$ cat src/rtl/nvme_irq_coalescer.sv
// Interrupt coalescer: aggregates completion-queue postings into one irq_req per
// batch, fired when a count threshold or an aggregation-time limit is reached.
module nvme_irq_coalescer #(
    parameter int unsigned CNT_W       = 8,
    parameter int unsigned TIME_W      = 8,
    parameter int unsigned TICK_CYCLES = 100
) (
    input  logic              clk,
    input  logic              reset_n,
    input  logic              cpl_valid,
    input  logic              cfg_en,
    input  logic [CNT_W-1:0]  cfg_thr,
    input  logic [TIME_W-1:0] cfg_time,
    input  logic              irq_ack,
    output logic              irq_req,
    output logic [CNT_W-1:0]  pending_cnt,
    output logic [1:0]        fire_cause
);

    localparam int unsigned   PW         = (TICK_CYCLES > 1) ? $clog2(TICK_CYCLES) : 1;
    localparam logic [PW-1:0] PRESC_LAST = PW'(TICK_CYCLES - 1);

    typedef enum logic [1:0] {
        ST_IDLE,
        ST_ACCUM,
        ST_REQ
    } state_t;

    state_t              state_q, state_d;
    logic [CNT_W-1:0]    cnt_d;
    logic [TIME_W-1:0]   timer_q, timer_d;
    logic [PW-1:0]       presc_q, presc_d;
    logic                irq_req_d;
    logic [1:0]          cause_d;

    logic [CNT_W-1:0]    cnt_inc;
    logic [CNT_W-1:0]    cnt_next;
    logic [CNT_W:0]      thr_lim;
    logic                thr_hit;
    logic                time_hit;

    // Hit detection on the count as it will be after this cycle's completion
    always_comb begin
        cnt_inc  = (pending_cnt == '1) ? pending_cnt : pending_cnt + CNT_W'(1);
        cnt_next = cpl_valid ? cnt_inc : pending_cnt;
        thr_lim  = {1'b0, cfg_thr} + (CNT_W + 1)'(1);
        thr_hit  = ({1'b0, cnt_next} >= thr_lim) || !cfg_en;
        time_hit = (timer_q >= cfg_time);
    end

    // Next-state and registered-output logic
    always_comb begin
        state_d   = state_q;
        cnt_d     = cnt_next;
        timer_d   = timer_q;
        presc_d   = presc_q;
        irq_req_d = irq_req;
        cause_d   = fire_cause;

        unique case (state_q)
            ST_IDLE: begin
                timer_d   = '0;
                presc_d   = '0;
                irq_req_d = 1'b0;
                cause_d   = 2'b00;
                if (cpl_valid) begin
                    // A first completion that already satisfies the threshold fires
                    // on this edge; the time limit is only judged once in ACCUM.
                    if (thr_hit) begin
                        state_d   = ST_REQ;
                        irq_req_d = 1'b1;
                        cause_d   = 2'b01;
                    end else begin
                        state_d = ST_ACCUM;
                    end
                end
            end

            ST_ACCUM: begin
                if (presc_q == PRESC_LAST) begin
                    presc_d = '0;
                    if (timer_q != '1) begin
                        timer_d = timer_q + TIME_W'(1);
                    end
                end else begin
                    presc_d = presc_q + PW'(1);
                end
                if (thr_hit || time_hit) begin
                    state_d   = ST_REQ;
                    irq_req_d = 1'b1;
                    cause_d   = {time_hit, thr_hit};
                end
            end

            ST_REQ: begin
                irq_req_d = 1'b1;
                if (irq_ack) begin
                    irq_req_d = 1'b0;
                    cause_d   = 2'b00;
                    timer_d   = '0;
                    presc_d   = '0;
                    if (cpl_valid) begin
                        cnt_d   = CNT_W'(1);
                        state_d = ST_ACCUM;
                    end else begin
                        cnt_d   = '0;
                        state_d = ST_IDLE;
                    end
                end
            end

            default: begin
                state_d   = ST_IDLE;
                cnt_d     = '0;
                timer_d   = '0;
                presc_d   = '0;
                irq_req_d = 1'b0;
                cause_d   = 2'b00;
            end
        endcase
    end

    // State and output registers, cleared asynchronously
    always_ff @(posedge clk or negedge reset_n) begin
        if (!reset_n) begin
            state_q     <= ST_IDLE;
            pending_cnt <= '0;
            timer_q     <= '0;
            presc_q     <= '0;
            irq_req     <= 1'b0;
            fire_cause  <= 2'b00;
        end else begin
            state_q     <= state_d;
            pending_cnt <= cnt_d;
            timer_q     <= timer_d;
            presc_q     <= presc_d;
            irq_req     <= irq_req_d;
            fire_cause  <= cause_d;
        end
    end

endmodule

$ cat config.mk
export PLATFORM = asap7
export DESIGN_NAME = nvme_irq_coalescer
export DESIGN_NICKNAME = d
export VERILOG_FILES = /design/src/rtl/nvme_irq_coalescer.sv
export SDC_FILE = /design/constraint.sdc
export NUM_CORES = 1
export LEC_CHECK = 0
export BUFFER_PORTS_ARGS = -buffer_cell BUFx2_ASAP7_75t_R
export CELL_PAD_IN_SITES_DETAIL_PLACEMENT = 0
export CELL_PAD_IN_SITES_GLOBAL_PLACEMENT = 2
export CORE_AREA = 0.5 0.5 10.1 10.3
export CORNER = WC
export DETAILED_ROUTE_END_ITERATION = 8
export DIE_AREA = 0 0 10.6 10.8
export PLACE_DENSITY = 0.8
export SLEW_MARGIN = 5
export SYNTH_ARGS = -nofsm -noshare
export SYNTH_HDL_FRONTEND = slang
export SYNTH_SLANG_ARGS = --single-unit
$ cat constraint.sdc
# times in ps, capacitances in fF
create_clock -name clk -period 1465 [get_ports clk]
set_input_delay 146.5 -clock clk [delete_from_list [all_inputs] [get_ports clk]]
set_output_delay 146.5 -clock clk [all_outputs]
set_load 2 [all_outputs]
==> reports/metrics.cfg, run 1 <==
[outcome]
status=finished, final reports clean

[detailed_routing]
wl_per_cell_um=1.61
vias=2291
drtIter0Drc=47
viasPerCell=6.33
drcViolationCount=0
drt-total-wl_um=584
first_pass_iters=2
drtAntennaViolNets=0

[synthesis]
synth_top_area_cell=DFFASRHQNx1
yosysSeqAreaShare_pct=34.1
synth.area.top_cells=DFFASRHQNx1, AND3x1, AO21x1, XNOR2x2, NAND2x1
ys_types=36
synth_xor_xnor_area_share_pct=4.63
ys_warn_count=1
synth.avg_cell_area_um2=0.131
syn-instance-count=237
synth-seq-cells=28
async_reset_ff_share_pct=100
yosysTopAreaCellShare_pct=34.1
synth_ff_type=DFFASRHQNx1
syn_area_um2=31.2
synth_comb_area_leader=simple AND/OR/NAND/NOR gates
synthSimpleGateAreaFrac_pct=29.5
synthAdderAreaFrac_pct=2.11
synth_compound_area_share_pct=23.1

[flow_run]
maxCapViolCount=0

[sta]
hold_viol=0
rsz0062_at_grt=false
setup_viol=0
fmax_ghz=1.40
period_share_pct=48.6
worstMarginPinSlew_ps=196
max_slew_margin_pct=38.7
finalMaxSlewViolations=0
tns_ps=0
clock_skew_ps=9.56
layout_min_cycle_time_ps=712

[clock_network]
clock_latency_ps=80
clk_pin_slew_ps=79
htreeDepth=1
holdBufCountCts=0
post-cts-setup-buffers=0
cts_num_sinks=28
cts_tree=done
cts_buffer_depth=2
cts_buffers=3
root_buffer=BUFx2
cts-resized-gates=0

[worst_setup_path]
rrSetupSlack_ps=753
slowest_delay_ps=144
start_kind=flop
cp_slowest_cell=DFFASRHQNx1
reg2regPathDepth=9
path_cells=OR2x6 > OR4x1 > OR5x1 > OA211x2 > OR4x1 > OA31x2 > OA21x2 > OR3x2 > NAND2x1
crit_path_max_fanout=6
crit_required_ps=1518
worstSetupPathType=flop to flop
path_common_cell=OR4x1
endpoint_kind=flop
arrival_ps=765

[placed_design]
placed_area_um2=36.0
place.gp.congestion=0.513
place_inst=358
dp_hpwl_um=461
port_buffers=31

[final_layout]
final_cell_area_um2=36.3
final_common_cell=BUFx2
antennaDiodeCount=0
final_cells=362
drive_gt1_share_pct=33.8
nets=312
layout_common_cells=BUFx2, INVx1, DFFASRHQNx1, TIEHIx1, AND3x1
areaGrowthSynthToFinish_pct=16.4

[global_route]
grt_max_degree=29
grt_pass1_wl_um=958
grt_pass1_vias=2183
grt_util_all_layers_pct=6.47
grt-ovfl-total=0

[power_and_ir_drop]
p_clk_share_pct=11.4
leakage_uw=0.356
comb_power_share_pct=54.4
seq_power_share_pct=34.2
p_per_area_nw_per_um2=1820
power.switching_uw=28.8
intPower_uw=36.7
power_switching_share_pct=43.8
ir_drop_mv=0.443
power_uw=65.8

[hold_path]
whs_path_depth=1
hold_path.class=flop to flop

[die]
core.rowCount=36
die_area_um2=114
die_w_um=10.6
start_util_pct=33.5
ios=32
die_h_um=10.8
core_area_um2=92.9

==> Yosys cell counts (3+ instances only) <==
cell          n
AND2x2       15
AND3x1       18
AND4x1        4
AO21x1       17
BUFx2         8
DFFASRHQNx1  28
INVx1        29
MAJx2         5
NAND2x1      16
NOR2x1        4
NOR3x1        4
OA211x2       5
OA21x2       10
OAI21x1      11
OR2x2         7
OR3x1        16
OR4x1         5
OR5x1         3
XNOR2x2       9
==> power groups by stage <==
stage          clock (µW)  sequential, µW  combinational, µW
2_1_floorplan           0            21.0               31.6
3_3_place_gp            0            23.1               35.9
3_5_place_dp            0            23.0               36.1
4_1_cts              7.62            22.6               36.1
5_1_grt              8.10            22.9               37.7
6_report             7.50            22.5               35.8
==> worst max-delay path: cells and delay by family (launching register included) <==
family | cells | cell delay [ps]
AND/OR/NAND/NOR | 6 | 393
AO/OA/AOI/OAI | 3 | 146
flip-flops | 1 | 144
==> metrics by stage <==
stage | util (%) | setup slack, ps | hold slack (ps)
3_3_place_gp | 38.7 | 727 | 82.6
2_1_floorplan | - | 793 | 79.2
3_5_place_dp | 38.7 | 719 | 83.5
4_1_cts | 39.0 | 753 | 80.7
5_1_grt | 39.0 | 737 | 83.7
6_report | 39.0 | 753 | 79.9
==> cells by family (layout without fill, tap and decap cells) <==
kind of cell    Yosys count  after routing
simple gates             97             97
compound gates           59             59
buf+inv                  38             64
xor+xnor                  9              9
flops                    28             28
other cells               1             28
fa+ha+maj                 5              5
==> layout make-up <==
cell class / instances / area (µm²)
Multi-Input combinational cell: 170 / 18.5
Timing Repair Buffer: 31 / 2.26
Tie cell: 28 / 1.22
Clock buffer: 3 / 0.219
Clock inverter: 1 / 0.0729
Sequential cell: 28 / 10.6
Inverter: 29 / 1.27
Fill cell: 505 / 56.6
Tap cell: 72 / 2.10
==> flip-flops by register name, indices dropped and copies added, names as in the netlist <==
signal and cells:
timer_q 8, fire_cause 2, state_q 2, irq_req 1
pending_cnt 8, presc_q 7
==> per-layer routing <==
layer  track usage, %  wire, µm
M3               14.0       294
M2               14.4       243
M6                  0         0
M5               1.58        13
M4               1.29        31
M7                  0         0
==> final timing paths <==
path                                      startpoint                        end
setup / recovery            pending_cnt[3]$_DFF_PN0_     state_q[0]$_DFFE_PN0P_
setup reg to reg            pending_cnt[3]$_DFF_PN0_     state_q[0]$_DFFE_PN0P_
hold reg to reg            fire_cause[0]$_DFFE_PN0P_  fire_cause[0]$_DFFE_PN0P_
min in group asynchronous                    reset_n     timer_q[4]$_DFFE_PN0P_
hold / removal             fire_cause[0]$_DFFE_PN0P_  fire_cause[0]$_DFFE_PN0P_
max in group asynchronous                    reset_n   pending_cnt[1]$_DFF_PN0_
Note: power is estimated with default switching activity, not from simulation.
==> inputs of run 2 (changes only) <==
- PLACE_DENSITY: 0.8 -> 0.83
- clock period: 1465 -> 610 ps (I/O delays scaled with it)
==> run 2 against run 1 <==
  * Register-to-register slack got worse by 740 ps
  * Sequential power grew 120%
  * First-iteration DRC count grew 60%
  * Flip-flop and latch count is the same
  * Critical path depth is 1 higher
  * Fmax up 19%
  * Cell count grew 7.2%
  * Count of clock-buffer cells in the layout is 1 higher
  * Cell area up 6.1%
  * Core utilization rose by 2.4 points
==> reports/metrics.cfg, run 2 (synthesis gave the netlist of run 1 again) <==
[outcome]
status=finished, final reports clean

[power_and_ir_drop]
leakage_uw=0.396
ir_drop_mv=1.39
power_uw=172
p_per_area_nw_per_um2=4470

[global_route]
grt_pass1_wl_um=1020
grt_util_all_layers_pct=6.87
grt_max_degree=29
grt_pass1_vias=2320
grt-ovfl-total=0

[clock_network]
root_buffer=BUFx2
clk_pin_slew_ps=76
cts_num_sinks=28
cts_tree=done
htreeDepth=1
holdBufCountCts=0
cts_buffer_depth=2
clock_latency_ps=79
cts_buffers=3

[detailed_routing]
wl_per_cell_um=1.59
drcViolationCount=0
m2Wirelength_um=237
drtAntennaViolNets=0
wl_m3_um=322
viasPerCell=6.16
drt-total-wl_um=616
vias=2391
dr_wl_m4_um=50
first_pass_iters=3
drtIter0Drc=75

[die]
die_area_um2=114
ios=32
core_area_um2=92.9
core.rowCount=36
start_util_pct=33.5
die_w_um=10.6
die_h_um=10.8

[placed_design]
post-place-ws_ps=-3.39
place.gp.congestion=0.528
place_inst=381
dp_hpwl_um=492
port_buffers=31

[worst_setup_path]
arrival_ps=654
worstSetupPathType=flop to flop
start_kind=flop
endpoint_kind=flop
crit_required_ps=665
crit_path_max_fanout=4

[sta]
fmax_ghz=1.67
finalMaxSlewViolations=0
hold_viol=0
tns_ps=0
setup_ws_ps=10.7
period_share_pct=98.2
rsz0062_at_grt=true
worstMarginPinSlew_ps=188
max_slew_margin_pct=41.2
layout_min_cycle_time_ps=599
setup_viol=0
clock_skew_ps=9.40

[final_layout]
final_cells=388
reg_top3=pending_cnt (8), timer_q (8), presc_q (7)
areaGrowthSynthToFinish_pct=23.5
final_common_cell=BUFx2
nets=338
layout_common_cells=BUFx2, INVx1, DFFASRHQNx1, TIEHIx1, AND3x1
antennaDiodeCount=0
drive_gt1_share_pct=39.6

[hold_path]
hold_path.class=primary input to asynchronous set/reset pin

[flow_run]
maxCapViolCount=0

## run 2: changes by cell type in the layout (fill, tap and decap cells not counted), sizes merged
cell and change:
BUF +27, INV -1
## run 2: worst paths after layout
kind,from,to,slack [ps],depth (start not counted)
setup / recovery,pending_cnt[3]$_DFF_PN0_,state_q[0]$_DFFE_PN0P_,11,10
hold / removal,reset_n,timer_q[4]$_DFFE_PN0P_,3,1
setup reg to reg,pending_cnt[3]$_DFF_PN0_,state_q[0]$_DFFE_PN0P_,11,10
hold reg to reg,fire_cause[0]$_DFFE_PN0P_,fire_cause[0]$_DFFE_PN0P_,82,1
max in group asynchronous,reset_n,pending_cnt[3]$_DFF_PN0_,559,1
min in group clk,irq_ack,pending_cnt[0]$_DFF_PN0_,22,3
## run 2: stage by stage
stage | hold slack (ps) | utilization (%) | cell area, µm²
4_1_cts | 3.34 | 41.2 | 38.3
5_1_grt | 4.11 | 41.4 | 38.5
3_5_place_dp | 85.4 | 40.5 | 37.7
2_1_floorplan | 32.8 | - | 32.3
3_3_place_gp | 84.4 | 40.5 | 37.7
6_report | 2.90 | 41.4 | 38.5
## run 2: power breakdown
group	total [µW]	internal (µW)	leakage (µW)	switching, µW
registers	49.2	41.2	0.0543	7.93
logic	101	49.9	0.336	51.2
clock network	21.2	8.32	0.00613	12.8
## run 2: final cells by class
class	instances	area, µm²
Fill cell	493	54.4
Multi-Input combinational cell	170	18.7
Sequential cell	28	10.6
Timing Repair Buffer	57	4.20
Tap cell	72	2.10
Inverter	29	1.27
Tie cell	28	1.22
Clock buffer	4	0.394
## run 2: repair_timing
| item | CTS | global route |
|---|---|---|
| setup buffers | 1 | 2 |
| setup endpoints to repair | 2 | 2 |
| gates resized for setup | 1 | 1 |
| pin swaps | 2 | 3 |
## run 2: critical path: stages, from the launching register on
cell and delay (ps):
DFFASRHQNx1 114, BUFx3 38, OR5x2 82, AND5x2 44, OA21x2 38, OA222x2 47, MAJx2 43, MAJx2 41
OA21x2 43, OR3x2 66, NAND2x1 21
## run 2: layer usage
| layer | GRT usage, % | up-vias | share of wire (%) |
|---|---|---|---|
| M1 | - | 967 | - |
| M2 | 15.5 | 1290 | 38 |
| M3 | 15.3 | 121 | 52 |
| M4 | 1.54 | 13 | 8.1 |
| M5 | 0.791 | 0 | 0.97 |
| M6 | 0 | 0 | 0 |
| M7 | 0 | - | 0 |
==> inputs of run 3 (changes only) <==
- ABC_AREA: not set -> 1
- CORE_AREA: 0.5 0.5 10.1 10.3 -> 0.5 0.5 11.1 11.3
- DIE_AREA: 0 0 10.6 10.8 -> 0 0 11.6 11.8
==> run 3 against run 2 <==
  * First-iteration DRC count decreased by 51%
  * Largest cell class unchanged
  * Count of clock-buffer cells in the layout decreased by 1
  * Combinational power about the same
  * Die area increased by 20%
==> reports/metrics.cfg, run 3 <==
[clock_network]
cts_buffers=3
cts-resized-gates=0
clock_latency_ps=81
cts_buffer_depth=2
clk_pin_slew_ps=81
cts_num_sinks=28
htreeDepth=1
root_buffer=BUFx2
holdBufCountCts=1
cts_tree=done
post-cts-setup-buffers=0

[worst_setup_path]
crit_required_ps=665
rrSetupSlack_ps=56
reg2regPathDepth=12
crit_path_end=fire_cause[0]$_DFFE_PN0P_
arrival_ps=609
crit_path_max_fanout=5
start_kind=flop
worstSetupPathType=flop to flop
timing.rr.start=pending_cnt[2]$_DFF_PN0_
endpoint_kind=flop
timing.critical_path.from=pending_cnt[2]$_DFF_PN0_
reg2reg_to=fire_cause[0]$_DFFE_PN0P_

[synthesis]
synth.avg_cell_area_um2=0.125
synth.area.top_cells=DFFASRHQNx1, OAI21x1, NAND2x1, NOR2x1, AOI21x1
syn-instance-count=304
synth_comb_area_leader=simple AND/OR/NAND/NOR gates
ys_warn_count=1
synth_top_area_cell=DFFASRHQNx1
synthTopCellsByCount=INVx1, NAND2x1, OAI21x1
yosysTopAreaCellShare_pct=28.0
ys_types=35
synthAdderAreaFrac_pct=0
synth_xor_xnor_area_share_pct=5.07
synth_ff_type=DFFASRHQNx1
synth_compound_area_share_pct=23.1
synth_most_common_cell=INVx1
synth-seq-cells=28
syn_area_um2=38.0
yosysSeqAreaShare_pct=28.0
synthSimpleGateAreaFrac_pct=34.2
async_reset_ff_share_pct=100

[detailed_routing]
drtAntennaViolNets=0
drtIter0Drc=37
viasPerCell=5.89
drcViolationCount=0
first_pass_iters=4
drt-total-wl_um=680
vias=2573
wl_per_cell_um=1.56

[power_and_ir_drop]
leakage_uw=0.410
p_clk_share_pct=10.9
p_per_area_nw_per_um2=3960
ir_drop_mv=1.74
comb_power_share_pct=57.9
power.switching_uw=86.8
power_switching_share_pct=50.8
seq_power_share_pct=31.2
intPower_uw=83.5

[sta]
period_share_pct=90.9
tns_ps=0
whs_ps=1.03
clock_skew_ps=8.59
layout_min_cycle_time_ps=554
max_slew_margin_pct=37.8
finalMaxSlewViolations=0
rsz0062_at_grt=false
fmax_ghz=1.80
setup_viol=0
hold_viol=0
worstMarginPinSlew_ps=199

[final_layout]
antennaDiodeCount=0
drive_gt1_share_pct=27.0
layout_common_cells=INVx1, BUFx2, NAND2x1
final_common_cell=INVx1
reg_top3=pending_cnt (8), timer_q (8), presc_q (7)
areaGrowthSynthToFinish_pct=13.6
nets=381

[die]
die_h_um=11.8
ios=32
core.rowCount=39
die_area_um2=137
core_area_um2=111
die_w_um=11.6
start_util_pct=34.2

[outcome]
status=finished, final reports clean

[placed_design]
place.gp.congestion=0.537
port_buffers=31
dp_hpwl_um=572

[global_route]
grt_pass1_vias=2553
grt_max_degree=29
grt_pass1_wl_um=1170
grt-ovfl-total=0
grt_util_all_layers_pct=6.61

[flow_run]
maxCapViolCount=0

[hold_path]
hold_path.class=primary input to asynchronous set/reset pin

==> run 3: cell count changes after synthesis, sizes merged, moves of 11 or more <==
cell   change
NOR2      +29
INV       +26
NAND2     +25
AOI21     +18
OAI21     +18
OR3       -15
NAND3     +11
==> run 3: critical path, stage by stage, from the launching register on <==
cell         delay (ps)
DFFASRHQNx1         152
NOR2x2               50
NAND2x2              45
NOR2x2               27
NAND2x1              24
OAI21x1              29
AOI21x1              33
NAND2x2              24
OAI21x1              33
INVx1                30
NAND2x1              36
OAI21x1              26
OAI21x1              16
==> run 3: cells by family (layout without fill, tap and decap cells) <==
group | count (synthesis) | count (layout)
AOI/OAI and AO/OA | 77 | 77
xor gates and xnor gates | 12 | 12
buffers and inverters | 65 | 93
DFF | 28 | 28
other | 1 | 28
and+or+nand+nor | 121 | 121
==> run 3: cell type report <==
type / instances / area (µm²)
fillers: 613 / 67.8
repair buffers: 34 / 2.48
inverters: 55 / 2.55
clock buffers: 3 / 0.219
well taps: 78 / 2.27
clock inverters: 1 / 0.0729
multi-input cells: 210 / 23.7
flip-flops and latches: 28 / 10.6
tie cells: 28 / 1.22
==> run 3: power by group through the flow <==
stage | sequential [µW] | clock, µW | combinational (µW)
floorplan | 49.3 | 0 | 91.9
global placement | 54.4 | 0 | 99.4
detailed placement | 54.5 | 0 | 99.7
CTS | 53.6 | 19.4 | 100
global route | 54.3 | 20.3 | 105
finish | 53.3 | 18.6 | 98.8
==> run 3: per-stage QoR <==
stage	cells	total power (µW)	instance area, µm²	setup slack [ps]	utilization (%)
2_1_floorplan	331	141	39.1	114	-
3_3_place_gp	432	154	42.7	58.9	38.6
3_5_place_dp	432	154	42.7	57.7	38.6
4_1_cts	437	173	43.1	52.8	38.9
5_1_grt	437	180	43.1	33.3	38.9
6_report	437	171	43.1	55.8	38.9
==> run 3: worst min-delay path by stage <==
stage                           endpoint  slack [ps]  depth (start not counted)
2_1_floorplan  fire_cause[0]$_DFFE_PN0P_          33                          0
3_3_place_gp   fire_cause[0]$_DFFE_PN0P_          86                          1
3_5_place_dp   fire_cause[1]$_DFFE_PN0P_          86                          1
4_1_cts           timer_q[2]$_DFFE_PN0P_           3                          1
5_1_grt           timer_q[2]$_DFFE_PN0P_           3                          1
6_report          timer_q[2]$_DFFE_PN0P_           1                          1
==> run 3: routing by layer <==
layer / vias up / routed length, µm / part of all wire [%] / track usage, %
M7: - / 0 / 0 / 0
M6: 0 / 0 / 0 / 0
M5: 0 / 8 / 1.2 / 0.887
M4: 13 / 38 / 5.6 / 1.57
M3: 82 / 359 / 53 / 14.5
M2: 1429 / 273 / 40 / 15.0
M1: 1049 / - / - / -
